$ cat src/rtl/gcd_master_if.sv
// gcd_master_if: upstream, downstream and engine signals of gcd_master.
// master is the gcd_master side; slave is the system and engine side.
interface gcd_master_if #(
    parameter int WIDTH = 5
);
    logic             in_valid;
    logic             in_ready;
    logic [WIDTH-1:0] in_x;
    logic [WIDTH-1:0] in_y;
    logic             out_valid;
    logic             out_ready;
    logic [WIDTH-1:0] out_gcd;
    logic             out_err;
    logic [7:0]       op_count;
    logic [WIDTH-1:0] gcd_x;
    logic [WIDTH-1:0] gcd_y;
    logic             gcd_go;
    logic             gcd_done;
    logic [WIDTH-1:0] gcd_result;

    modport master (
        input  in_valid,
        input  in_x,
        input  in_y,
        input  out_ready,
        input  gcd_done,
        input  gcd_result,
        output in_ready,
        output out_valid,
        output out_gcd,
        output out_err,
        output op_count,
        output gcd_x,
        output gcd_y,
        output gcd_go
    );

    modport slave (
        output in_valid,
        output in_x,
        output in_y,
        output out_ready,
        output gcd_done,
        output gcd_result,
        input  in_ready,
        input  out_valid,
        input  out_gcd,
        input  out_err,
        input  op_count,
        input  gcd_x,
        input  gcd_y,
        input  gcd_go
    );
endinterface

$ cat src/rtl/gcd_master.sv
// gcd_master: initiator side of the Go/Done GCD handshake.
// Zero operand pairs bypass the engine; engine runs are timeout-guarded.
module gcd_master #(
    parameter int WIDTH   = 5,
    parameter int TIMEOUT = 64
) (
    input  logic         clock,
    input  logic         reset_n,
    gcd_master_if.master bus
);
    localparam int CW = (TIMEOUT > 2) ? $clog2(TIMEOUT) : 1;
    localparam logic [CW-1:0] T_LAST = CW'(TIMEOUT - 1);

    typedef enum logic [1:0] {
        IDLE  = 2'd0,
        ISSUE = 2'd1,
        WAIT  = 2'd2,
        HOLD  = 2'd3
    } state_t;

    state_t           state_q, state_d;
    logic [CW-1:0]    tmo_q, tmo_d;
    logic             out_valid_q, out_valid_d;
    logic [WIDTH-1:0] out_gcd_q, out_gcd_d;
    logic             out_err_q, out_err_d;
    logic [7:0]       op_count_q, op_count_d;
    logic [WIDTH-1:0] gcd_x_q, gcd_x_d;
    logic [WIDTH-1:0] gcd_y_q, gcd_y_d;
    logic             gcd_go_q, gcd_go_d;
    logic             has_zero;

    assign has_zero = (bus.in_x == '0) || (bus.in_y == '0);

    always_comb begin
        state_d     = state_q;
        tmo_d       = tmo_q;
        out_valid_d = out_valid_q;
        out_gcd_d   = out_gcd_q;
        out_err_d   = out_err_q;
        op_count_d  = op_count_q;
        gcd_x_d     = gcd_x_q;
        gcd_y_d     = gcd_y_q;
        gcd_go_d    = 1'b0;
        unique case (state_q)
            IDLE: begin
                if (bus.in_valid) begin
                    if (has_zero) begin
                        // OR of the pair is the nonzero operand, or 0.
                        out_gcd_d   = bus.in_x | bus.in_y;
                        out_err_d   = 1'b0;
                        out_valid_d = 1'b1;
                        state_d     = HOLD;
                    end else begin
                        gcd_x_d  = bus.in_x;
                        gcd_y_d  = bus.in_y;
                        gcd_go_d = 1'b1;
                        state_d  = ISSUE;
                    end
                end
            end
            ISSUE: begin
                tmo_d   = '0;
                state_d = WAIT;
            end
            WAIT: begin
                if (tmo_q != T_LAST) begin
                    tmo_d = tmo_q + CW'(1);
                end
                if (bus.gcd_done) begin
                    out_gcd_d   = bus.gcd_result;
                    out_err_d   = 1'b0;
                    out_valid_d = 1'b1;
                    state_d     = HOLD;
                end else if (tmo_q == T_LAST) begin
                    out_gcd_d   = '0;
                    out_err_d   = 1'b1;
                    out_valid_d = 1'b1;
                    state_d     = HOLD;
                end
            end
            HOLD: begin
                if (bus.out_ready) begin
                    out_valid_d = 1'b0;
                    state_d     = IDLE;
                    if (!out_err_q) begin
                        op_count_d = op_count_q + 8'd1;
                    end
                end
            end
            default: begin
                state_d = IDLE;
            end
        endcase
    end

    always_ff @(posedge clock or negedge reset_n) begin
        if (!reset_n) begin
            state_q     <= IDLE;
            tmo_q       <= '0;
            out_valid_q <= 1'b0;
            out_gcd_q   <= '0;
            out_err_q   <= 1'b0;
            op_count_q  <= 8'd0;
            gcd_x_q     <= '0;
            gcd_y_q     <= '0;
            gcd_go_q    <= 1'b0;
        end else begin
            state_q     <= state_d;
            tmo_q       <= tmo_d;
            out_valid_q <= out_valid_d;
            out_gcd_q   <= out_gcd_d;
            out_err_q   <= out_err_d;
            op_count_q  <= op_count_d;
            gcd_x_q     <= gcd_x_d;
            gcd_y_q     <= gcd_y_d;
            gcd_go_q    <= gcd_go_d;
        end
    end

    assign bus.in_ready  = (state_q == IDLE);
    assign bus.out_valid = out_valid_q;
    assign bus.out_gcd   = out_gcd_q;
    assign bus.out_err   = out_err_q;
    assign bus.op_count  = op_count_q;
    assign bus.gcd_x     = gcd_x_q;
    assign bus.gcd_y     = gcd_y_q;
    assign bus.gcd_go    = gcd_go_q;
endmodule

$ cat src/flat_wrapper.sv
// flat-port wrapper written by rule: the top's interface ports become plain ports
module gcd_master_flat 
#(
    parameter int WIDTH   = 5,
    parameter int TIMEOUT = 64
)
  (clock, reset_n, bus_in_valid, bus_in_x, bus_in_y, bus_out_ready, bus_gcd_done, bus_gcd_result, bus_in_ready, bus_out_valid, bus_out_gcd, bus_out_err, bus_op_count, bus_gcd_x, bus_gcd_y, bus_gcd_go);
  gcd_master_if #(.WIDTH(WIDTH)) bus_i ();
  input  logic clock;
  input  logic reset_n;
  input wire logic [$bits(bus_i.in_valid)-1:0] bus_in_valid;
  input wire logic [$bits(bus_i.in_x)-1:0] bus_in_x;
  input wire logic [$bits(bus_i.in_y)-1:0] bus_in_y;
  input wire logic [$bits(bus_i.out_ready)-1:0] bus_out_ready;
  input wire logic [$bits(bus_i.gcd_done)-1:0] bus_gcd_done;
  input wire logic [$bits(bus_i.gcd_result)-1:0] bus_gcd_result;
  output wire logic [$bits(bus_i.in_ready)-1:0] bus_in_ready;
  output wire logic [$bits(bus_i.out_valid)-1:0] bus_out_valid;
  output wire logic [$bits(bus_i.out_gcd)-1:0] bus_out_gcd;
  output wire logic [$bits(bus_i.out_err)-1:0] bus_out_err;
  output wire logic [$bits(bus_i.op_count)-1:0] bus_op_count;
  output wire logic [$bits(bus_i.gcd_x)-1:0] bus_gcd_x;
  output wire logic [$bits(bus_i.gcd_y)-1:0] bus_gcd_y;
  output wire logic [$bits(bus_i.gcd_go)-1:0] bus_gcd_go;
  assign bus_i.in_valid = bus_in_valid;
  assign bus_i.in_x = bus_in_x;
  assign bus_i.in_y = bus_in_y;
  assign bus_i.out_ready = bus_out_ready;
  assign bus_i.gcd_done = bus_gcd_done;
  assign bus_i.gcd_result = bus_gcd_result;
  assign bus_in_ready = bus_i.in_ready;
  assign bus_out_valid = bus_i.out_valid;
  assign bus_out_gcd = bus_i.out_gcd;
  assign bus_out_err = bus_i.out_err;
  assign bus_op_count = bus_i.op_count;
  assign bus_gcd_x = bus_i.gcd_x;
  assign bus_gcd_y = bus_i.gcd_y;
  assign bus_gcd_go = bus_i.gcd_go;
  gcd_master #(.WIDTH(WIDTH), .TIMEOUT(TIMEOUT)) u_core (.clock(clock), .reset_n(reset_n), .bus(bus_i));
endmodule
$ cat config.mk
export PLATFORM = asap7
export DESIGN_NAME = gcd_master_flat
export DESIGN_NICKNAME = d
export VERILOG_FILES = /design/src/rtl/gcd_master_if.sv /design/src/rtl/gcd_master.sv /design/src/flat_wrapper.sv
export SDC_FILE = /design/constraint.sdc
export NUM_CORES = 1
export LEC_CHECK = 0
export BUFFER_PORTS_ARGS = -buffer_cell BUFx4_ASAP7_75t_R
export CAP_MARGIN = 20
export CORE_MARGIN = 2.5
export CORE_UTILIZATION = 33
export CORNER = WC
export CTS_CLUSTER_SIZE = 20
export DETAILED_ROUTE_END_ITERATION = 12
export GPL_ROUTABILITY_DRIVEN = 1
export HOLD_SLACK_MARGIN = 8.0
export PLACE_DENSITY_LB_ADDON = 0.12
export SYNTH_ARGS = -nofsm -noshare
export SYNTH_HDL_FRONTEND = slang
export SYNTH_SLANG_ARGS = --single-unit
$ cat constraint.sdc
# times in ps, capacitances in fF
create_clock -name clock -period 1147 [get_ports clock]
set_input_delay 172.05 -clock clock [delete_from_list [all_inputs] [get_ports clock]]
set_output_delay 172.05 -clock clock [all_outputs]
set_load 2 [all_outputs]
; ---- After elaboration in Yosys (flattened, before gate mapping)
; Index checks and enable logic that the tools add are counted.
[classes]
n_addsub = 2
eq_ne = 10
n_mux = 26
bitwise = 3
reduce_logical = 13
[ops]
columns = op, count
row1 = 5-bit two-way mux, 4
row2 = 6-bit one-hot mux with 2 select lines, 1
row3 = 1-bit two-way mux, 11
row4 = 5-bit zero test, 2
row5 = 2-bit two-way mux, 5
row6 = 5-bit one-hot mux with 2 select lines, 1
row7 = 3-bit AND reduction, 3
row8 = "8-bit by 1-bit adder with 8-bit output, second input constant", 1
row9 = 2-bit one-hot mux with 4 select lines, 1
row10 = "6-bit by 1-bit adder with 6-bit output, second input constant", 1
row11 = "6-bit == test, second input constant", 1
row12 = 6-bit two-way mux, 1
row13 = "6-bit inequality test, second input constant", 1
row14 = 5-bit bitwise OR, 1
row15 = 5-bit AND reduction, 1
row16 = "2-bit == test, second input constant", 2
row17 = "2-bit by 1-bit inequality test with 1-bit output, second input constant", 2
row18 = "2-bit inequality test, second input constant", 2
row19 = 4-bit AND reduction, 1
row20 = 2-bit nonzero test, 2
row21 = "3-bit by 2-bit inequality test with 1-bit output, second input constant", 1
row22 = 1-bit one-hot mux with 3 select lines, 1
row23 = 3-bit nonzero test, 1
row24 = "2-bit by 1-bit == test with 1-bit output, second input constant", 1
row25 = 5 further kinds, 6
[totals]
regBits = 34
output_inout_bits = 27

; ---- Depth between registers and ports, before layout
; Gate-level depths: netlist (run 1).
[depth]
ltp_word = 5
depth_mapped = 6
depth_no_buf = 4

; ---- Worst setup path before layout (run 1)
; No wires, ideal clock.
[synth_path]
path_type = input -> register
startpoint = input bus_in_y[4]
endpoint = register u_core.state_q[1]
arrival_time_ps = 424.3
required_ps = 1113.7
slack_ps = 689.4
path_stages = 4
path_cell_list = OR5x1 -> NAND3x1 -> OA211x2 -> BUFx2
[synth_between]
elab_chain_cells = 5
[synth_lines]
columns = item, line
row1 = start: declaration, flat_wrapper.sv:13  ; input wire logic [$bits(bus_i.in_y)-1:0] bus_in_y;
row2 = 5-bit zero test, gcd_master.sv:32  ; assign has_zero = (bus.in_x == '0) || (bus.in_y == '0);
row3 = 1-bit logical OR, gcd_master.sv:32
row4 = 2-bit two-way mux, gcd_master.sv:47  ; if (has_zero) begin
row5 = 2-bit two-way mux, gcd_master.sv:46  ; if (bus.in_valid) begin
row6 = 2-bit one-hot mux with 4 select lines, gcd_master.sv:44  ; unique case (state_q)
row7 = end signal: assignment, gcd_master.sv:108  ; state_q <= state_d;
row8 = end: declaration, gcd_master.sv:21  ; state_t state_q, state_d;
; No other way between the ends. The select of a mux whose other input is x is not followed.
; A chain may end at the register's enable or synchronous reset.

; ---- Worst setup path in the final report (run 1)
[layout_path]
startpoint = register u_core.state_q[1]
endpoint = output bus_in_ready
[layout_between]
elab_chain_cells = 1
[layout_lines]
columns = item, line
row1 = 2-bit zero test, gcd_master.sv:120  ; assign bus.in_ready = (state_q == IDLE);
row2 = end: declaration, flat_wrapper.sv:17  ; output wire logic [$bits(bus_i.in_ready)-1:0] bus_in_ready;
; No other way between the ends.

==> results of run 1 <==
[per-layer routing]
metal	share of wire	vias up	global-route usage
M2	0.40	1031	0.08183
M4	0.072	38	0.02046
M5	0.077	0	0.01940
M1	-	736	-
M3	0.44	68	0.07011
M7	0	-	0
M6	0	0	0
[report_power, final]
part	total, W	internal [W]	switching, W
Combinational	0.0000771	0.0000412	0.0000357
Sequential	0.0000532	0.0000415	0.0000116
Clock	0.0000148	0.00000458	0.0000102
Total	0.000145	0.0000872	0.0000575
[worst register-to-register path, stage by stage (launching register included)]
cell         delay (ps)
DFFASRHQNx1         173
AND2x2               74
AND4x1              160
NOR2x1               50
AO21x1               41
[cells by family (layout without fill, tap and decap cells)]
family          after synthesis  after routing  share of synthesized area
fa+ha+maj                     1              1                   0.004815
buf+inv                      41             87                    0.07705
simple gates                 54             54                     0.1937
compound gates               48             48                     0.2135
other cells                   1             34                   0.001605
xor+xnor                      6              6                    0.03638
flops                        34             34                     0.4730
[cell usage after synthesis]
cell type     n
OA21x2        8
OA211x2       3
AND4x1        5
NAND3x1       1
OAI21x1      11
MAJx2         1
BUFx2         5
AOI211x1      1
NAND2x1       5
AO22x1        1
AND3x1        1
XNOR2x2       4
AOI21x1       1
XNOR2x1       2
DFFASRHQNx1  34
NOR2x1       13
AND2x2        4
INVx1        33
BUFx4f        1
BUFx3         2
TIEHIx1       1
AO31x2        6
OR4x1         6
AO221x1       1
OR2x2         9
NAND3x2       1
AO21x1       16
OR5x1         4
OR3x1         5
[final timing paths]
kind	startpoint	end	slack, ps	depth (start not counted)
max	u_core.state_q[1]	bus_in_ready	603	2
min	u_core.bus.out_valid	u_core.bus.out_valid	82	1
max reg2reg	u_core.state_q[1]	u_core.bus.gcd_x[2]	648	4
min reg2reg	u_core.bus.out_valid	u_core.bus.out_valid	82	1
max in group asynchronous	reset_n	u_core.tmo_q[2]	999	1
min in group asynchronous	reset_n	u_core.bus.op_count[1]	104	1
[per-stage QoR]
step           worst slack [ps]  instance area, sq um  instances    util  total power, W
4_1_cts                   597.6                 35.21        328  0.4519       0.0001474
6_report                  603.2                 35.21        328  0.4519       0.0001451
3_3_place_gp              634.1                 34.60        320  0.4440       0.0001322
5_1_grt                   584.8                 35.21        328  0.4519       0.0001529
3_5_place_dp              632.1                 34.60        320  0.4440       0.0001325
2_1_floorplan             689.4                 28.69        218       -       0.0001094
[flip-flops by register name (all words and copies together) (netlist names)]
| name | count |
|---|---|
| u_core.bus.gcd_go | 1 |
| u_core.tmo_q | 6 |
| u_core.bus.gcd_y | 5 |
| u_core.bus.out_gcd | 5 |
| u_core.bus.out_err | 1 |
| u_core.bus.out_valid | 1 |
| u_core.bus.gcd_x | 5 |
| u_core.state_q | 2 |
| u_core.bus.op_count | 8 |
[layout make-up]
cell class,instances,area [sq um]
clock inverters,3,0.2479
fillers,442,42.70
clock buffers,5,0.3645
well taps,64,1.866
flip-flops and latches,34,12.89
repair buffers,46,4.695
inverters,33,1.443
tie cells,34,1.487
multi-input cells,109,12.22
==> impl_metrics.yaml, run 1 <==
critical_path:
  crit_path_end_kind: "output pin"
  max_stage_delay_ps: 172
  path_class: "flop to output pin"
  crit_fanout: 15
  critPathBufInv: 1
  required_ps: 975
  crit_family: "flip-flops"
  setup.worst_path.start_class: "flop"
  worstPathArrival_ps: 372
  path_cells: "AND2x2 > BUFx4"
  crit_slowest_cell: "DFFASRHQNx1"
routing:
  drt_first_pass_iters: 4
  m3_length_um: 270
  detail-route-antenna-nets: 0
  vias: 1873
  drc_errors: 0
  wire_per_inst_um: 1.851
  initialDrtViolationCount: 59
  viasPerCell: 5.710
  wl_m4_um: 44
  wl_m2_um: 244
  routed_wirelength_um: 607
timing:
  final-max-slew-violation-count: 0
  setup_viol: 0
  period_share: 0.4741
  finClkSkew_ps: 6.917
  rsz0062_at_grt: "no"
  finalHoldWorstSlack_ps: 81.80
  finalHoldViolCount: 0
  worstMarginPinSlew_ps: 265.6
  fin_setup_tns_ps: 0
  fmax_mhz: 1839
  slew_headroom: 0.1701
  finalCriticalPeriod_ps: 543.8
floorplanning:
  io_pins: 47
  core_sq_um: 77.92
  dieArea_sq_um: 198.4
  start_util: 0.3497
  die_h_um: 14.09
  die_w_um: 14.09
  row_count: 32
clocking:
  post-cts-setup-buffer-count: 0
  cts_hold_buffers: 0
  cts_made_buffers: 5
  ctsResizeCount: 0
  clkSlewWorstSetupHoldPaths_ps: 53
  clk_path_buf_depth: 2
  tritoncts: "built"
  clkLatencyLatePin_ps: 78
  htreeDepth: 2
  root_buffer: "BUFx2"
  clkSinkCount: 34
yosys:
  seq_area_frac_synth: 0.4730
  synth_top_cells_by_area: "DFFASRHQNx1 (47%), INVx1 (5.3%), AO21x1 (5.1%)"
  syn_inst: 185
  yosys.area.top_type: "DFFASRHQNx1"
  ys_types: 29
  ys_seq_elements: 34
  yosys_warnings: 1
  syn_avg_cell_area_sq_um: 0.1473
  yosys.area.top_type_share: 0.4730
  synth_area_sq_um: 27.25
grt:
  overflow: 0
  grt_pass1_vias: 1838
  grt.total_usage: 0.03894
  grt_max_degree: 35
  grt_pass1_wl_um: 974
layout:
  num_antenna_cells: 0
  area_growth_pct: 29.21
  fin_nets: 283
  final_common_cell: "BUFx4"
  drive_gt1_frac: 0.3409
  layout_common_cells: "BUFx4 (46), DFFASRHQNx1 (34), TIEHIx1 (34)"
run_status:
  outcome: "completed"
placement:
  gp_congestion: 0.5252
  port_buffers: 46
  dpl.hpwl_um: 475.5
power_and_ir_drop:
  p_per_area_nw_per_um2: 4121
  ir_drop_v: 0.001053
  power_leakage_nw: 331.6
hold_path:
  hold_class: "flop to flop"
run:
  cap_violations: 0
(Power assumes the default switching activity.)
==> run 2: changes to the inputs <==
==> constraint.sdc (replaced) <==
# times in ps, capacitances in fF
create_clock -name clock -period 530 [get_ports clock]
set_input_delay 79.5 -clock clock [delete_from_list [all_inputs] [get_ports clock]]
set_output_delay 79.5 -clock clock [all_outputs]
set_load 2 [all_outputs]
==> run 2 against run 1 <==
  * Critical path depth rose by 2
  * Sequential share of layout area fell by 0.58 points
  * Clock power rose to 2.8 times the previous value
  * Worst hold slack got worse by 66 ps
  * Clock skew rose by 0.58 ps
  * Power rose by 120%
  * Sequential power rose by 110%
  * Die area did not move
  * Final area rose by 1.6%
  * Highest routed layer unchanged
  * Core utilization rose by 0.73 points
  * Count of clock-buffer cells in the layout rose by 3
  * Non-clock buffer count rose by 4
==> impl_metrics.yaml, run 2 (synthesis results as in run 1) <==
timing:
  final-max-slew-violation-count: 0
  fin_setup_tns_ps: 0
  rsz0062_at_grt: "no"
  fmax_mhz: 2310
  setup_viol: 0
  slew_headroom: 0.4717
  finalCriticalPeriod_ps: 433.0
  finalHoldViolCount: 0
  finClkSkew_ps: 7.495
  worstMarginPinSlew_ps: 169.0
  period_share: 0.8170
power_and_ir_drop:
  ir_drop_v: 0.002031
  power_leakage_nw: 342.2
  clockPowerShare: 0.128
  p_int_w: 0.0002031
  p_sw_w: 0.0001227
  fin_total_pwr_w: 0.0003262
  pwr-share-seq: 0.340
  swShare: 0.3763
  combPwrFrac: 0.532
  p_per_area_nw_per_um2: 9117
floorplanning:
  core_sq_um: 77.92
  io_pins: 47
  die_h_um: 14.09
  start_util: 0.3497
  row_count: 32
  die_w_um: 14.09
  dieArea_sq_um: 198.4
grt:
  grt_pass1_vias: 1789
  grt_pass1_wl_um: 938
  grt_max_degree: 35
  grt.total_usage: 0.03770
  overflow: 0
layout:
  drive_gt1_frac: 0.3507
  fin_nets: 287
  layout_common_cells: "BUFx4 (46), DFFASRHQNx1 (34), TIEHIx1 (34)"
  area_growth_pct: 31.30
  nFillCells: 408
  num_antenna_cells: 0
  largest_register_ffs: 8
  final_common_cell: "BUFx4"
  utilization: 0.4592
critical_path:
  critPathBufInv: 0
  rr_worst_depth: 4
  crit_family: "compound AO/OA/AOI/OAI gates"
  path_cells: "OR4x1 > OAI21x1 > AO31x2 > OA21x2"
  required_ps: 578
  max_stage_delay_ps: 128
  path_class: "flop to flop"
  crit_slowest_cell: "DFFASRHQNx1"
  cp.depth: 4
  worstPathArrival_ps: 481
  crit_fanout: 8
  crit_path_end_kind: "flop"
  setup.worst_path.start_class: "flop"
placement:
  port_buffers: 46
  dpl.hpwl_um: 484.7
  gp_congestion: 0.5288
routing:
  initialDrtViolationCount: 10
  vias: 1889
  wl_m4_um: 47
  wl_m2_um: 244
  drt_first_pass_iters: 2
  m3_length_um: 283
  detail-route-antenna-nets: 0
  wire_per_inst_um: 1.831
  viasPerCell: 5.690
  drc_errors: 0
  routed_wirelength_um: 608
clocking:
  htreeDepth: 2
  ctsResizeCount: 0
  post-cts-setup-buffer-count: 0
  cts_made_buffers: 5
  clkSinkCount: 34
  tritoncts: "built"
  cts_hold_buffers: 0
  root_buffer: "BUFx2"
  clkLatencyLatePin_ps: 76
  clkSlewWorstSetupHoldPaths_ps: 50
  clk_path_buf_depth: 2
hold_path:
  hold_class: "input pin to async pin"
run_status:
  outcome: "completed"
run:
  cap_violations: 0
[run 2: through the flow]
stage / hold slack (ps) / instance area, sq um / setup slack [ps] / instances
finish: 15.91 / 35.78 / 97.02 / 332
detailed placement: 84.60 / 34.89 / 105.5 / 324
global placement: 84.47 / 34.89 / 110.1 / 324
global route: 12.07 / 35.78 / 86.41 / 332
floorplan: 51.25 / 28.69 / 132.9 / 218
CTS: 14.55 / 35.78 / 95.60 / 332
[run 2: area by class of cell]
class                      count  area [sq um]  area share
clock buffer                   8        0.8894     0.02486
inverter                      33         1.443     0.04034
multi-input combinational    109         12.22      0.3415
sequential                    34         12.89      0.3602
tap                           64         1.866     0.05216
tie                           34         1.487     0.04156
timing repair buffer          50         4.986      0.1394
[run 2: final timing paths]
path                                 startpoint                endpoint  slack [ps]
max                             u_core.tmo_q[0]   u_core.bus.out_gcd[4]          97
min                                     reset_n       u_core.state_q[1]          16
max reg2reg                     u_core.tmo_q[0]   u_core.bus.out_gcd[4]          97
min reg2reg                u_core.bus.out_valid    u_core.bus.out_valid          83
max in group asynchronous               reset_n  u_core.bus.op_count[5]         464
min in group clock                bus_out_ready       u_core.state_q[0]          19
[run 2: power groups by stage]
stage          Sequential (W)  Clock [W]  Combinational (W)
2_1_floorplan        0.000108          0           0.000129
3_3_place_gp         0.000112          0           0.000176
3_5_place_dp         0.000113          0           0.000176
6_report             0.000111  0.0000418           0.000173
5_1_grt              0.000113  0.0000447           0.000184
4_1_cts              0.000111  0.0000431           0.000177
[run 2: layer usage]
layer | share of wire | up-vias | global-route usage
M1 | - | 743 | -
M2 | 0.40 | 1036 | 0.08004
M3 | 0.47 | 76 | 0.07118
M4 | 0.077 | 34 | 0.01865
M5 | 0.054 | 0 | 0.01471
M6 | 0 | 0 | 0
M7 | 0 | - | 0
==> run 3: changes to the inputs <==
==> constraint.sdc (replaced) <==
# times in ps, capacitances in fF
create_clock -name clock -period 380 [get_ports clock]
set_input_delay 57 -clock clock [delete_from_list [all_inputs] [get_ports clock]]
set_output_delay 57 -clock clock [all_outputs]
set_load 2 [all_outputs]
==> run 3 against run 2 <==
  * Register-to-register slack got worse by 87 ps
  * Combinational power increased by 57%
  * Sequential share of layout area decreased by 1.7 points
  * Sequential power increased by 32%
  * Non-clock buffer count increased by 21
==> impl_metrics.yaml, run 3 (synthesis results as in run 1) <==
run_status:
  outcome: "completed"
clocking:
  tritoncts: "built"
  root_buffer: "BUFx2"
  cts_made_buffers: 5
  clkSinkCount: 34
  clkSlewWorstSetupHoldPaths_ps: 49
  clkLatencyLatePin_ps: 77
  htreeDepth: 2
  clk_path_buf_depth: 2
timing:
  rsz0062_at_grt: "no"
  fmax_mhz: 2703
  fin_setup_tns_ps: 0
  final.setup.worst_slack_ps: 10.10
  finalHoldWorstSlack_ps: 14.48
  finClkSkew_ps: 6.949
  finalHoldViolCount: 0
  finalCriticalPeriod_ps: 369.9
  period_share: 0.9734
  setup_viol: 0
  slew_headroom: 0.6040
  worstMarginPinSlew_ps: 126.7
  final-max-slew-violation-count: 0
grt:
  grt.total_usage: 0.03882
  overflow: 0
  grt_pass1_vias: 1834
  grt_pass1_wl_um: 975
  grt_max_degree: 35
floorplanning:
  start_util: 0.3497
  row_count: 32
  core_sq_um: 77.92
  die_h_um: 14.09
  io_pins: 47
  die_w_um: 14.09
  dieArea_sq_um: 198.4
routing:
  m3_length_um: 279
  drt_first_pass_iters: 3
  initialDrtViolationCount: 35
  drc_errors: 0
  wire_per_inst_um: 1.762
  detail-route-antenna-nets: 0
  routed_wirelength_um: 622
  wl_m4_um: 56
  viasPerCell: 5.547
  wl_m2_um: 247
  vias: 1958
power_and_ir_drop:
  pwr-share-seq: 0.309
  ir_drop_v: 0.003030
  p_sw_w: 0.0001775
  combPwrFrac: 0.573
  p_per_area_nw_per_um2: 12610
  clockPowerShare: 0.118
  swShare: 0.3744
  p_int_w: 0.0002963
  power_leakage_nw: 376.1
hold_path:
  hold_class: "input pin to async pin"
layout:
  largest_register_ffs: 8
  utilization: 0.4826
  final_common_cell: "BUFx4"
  area_growth_pct: 37.99
  num_antenna_cells: 0
  final_cells: 353
  fin_nets: 308
  drive_gt1_frac: 0.4014
  layout_common_cells: "BUFx4 (46), DFFASRHQNx1 (34), TIEHIx1 (34)"
placement:
  pre_cts_ws_ps: 13.84
  dpl.hpwl_um: 498.9
  port_buffers: 46
  gp_congestion: 0.5566
  place_inst: 338
critical_path:
  setup.worst_path.start_class: "flop"
  path_class: "flop to flop"
  required_ps: 433
  worstPathArrival_ps: 423
  crit_path_end_kind: "flop"
  rrSetupSlack_ps: 10
  crit_fanout: 3
run:
  cap_violations: 0
==> run 3: cell types whose count changed in the layout (fill, tap and decap cells not counted), sizes merged <==
cell,change
INV,+1
BUF,+20
==> run 3: cell type report <==
| type | instances | area (sq um) |
|---|---|---|
| fillers | 436 | 40.31 |
| flip-flops and latches | 34 | 12.89 |
| multi-input cells | 109 | 12.31 |
| repair buffers | 71 | 6.765 |
| well taps | 64 | 1.866 |
| tie cells | 34 | 1.487 |
| inverters | 33 | 1.458 |
| clock buffers | 7 | 0.7436 |
| clock inverters | 1 | 0.08748 |
==> run 3: per-stage QoR <==
step           power (W)  area (sq um)
6_report       0.0004742         37.60
2_1_floorplan  0.0003326         28.81
3_5_place_dp   0.0004197         36.25
3_3_place_gp   0.0004190         36.25
4_1_cts        0.0004764         37.22
5_1_grt        0.0004978         37.60
==> run 3: timing repair <==
| action | 4_1_cts | 5_1_grt |
|---|---|---|
| hold endpoints to repair | 35 | 2 |
| hold buffers | 2 | 2 |
| resized for setup | 0 | 1 |
| setup buffers | 0 | 3 |
| setup endpoints to repair | 0 | 5 |
==> run 3: worst paths after layout <==
path	start	to	depth (start not counted)
max in group asynchronous	reset_n	u_core.bus.gcd_y[2]	2
setup / recovery	u_core.state_q[1]	u_core.bus.op_count[5]	5
hold reg to reg	u_core.bus.out_valid	u_core.bus.out_valid	1
setup reg to reg	u_core.state_q[1]	u_core.bus.op_count[5]	5
hold / removal	reset_n	u_core.bus.op_count[0]	2
min in group clock	bus_in_x[0]	u_core.bus.gcd_x[0]	2
==> run 3: per-layer routing <==
metal	global-route usage	up-vias	share of wire
M1	-	785	-
M2	0.08314	1045	0.40
M3	0.07072	91	0.45
M4	0.02086	35	0.090
M5	0.01593	2	0.061
M6	0	0	0
M7	0	-	0
==> run 3: worst max-delay path: stages, from the launching register on <==
cell and delay (ps):
DFFASRHQNx1 118, OR2x6 52, OR5x1 85, BUFx2 41, OAI21x1 17, AND2x2 33
==> run 3: power by group through the flow <==
stage | logic (W) | clock network [W] | registers (W)
2_1_floorplan | 0.000182 | 0 | 0.000151
3_3_place_gp | 0.000270 | 0 | 0.000149
3_5_place_dp | 0.000270 | 0 | 0.000149
4_1_cts | 0.000272 | 0.0000572 | 0.000147
5_1_grt | 0.000289 | 0.0000597 | 0.000149
6_report | 0.000272 | 0.0000559 | 0.000146
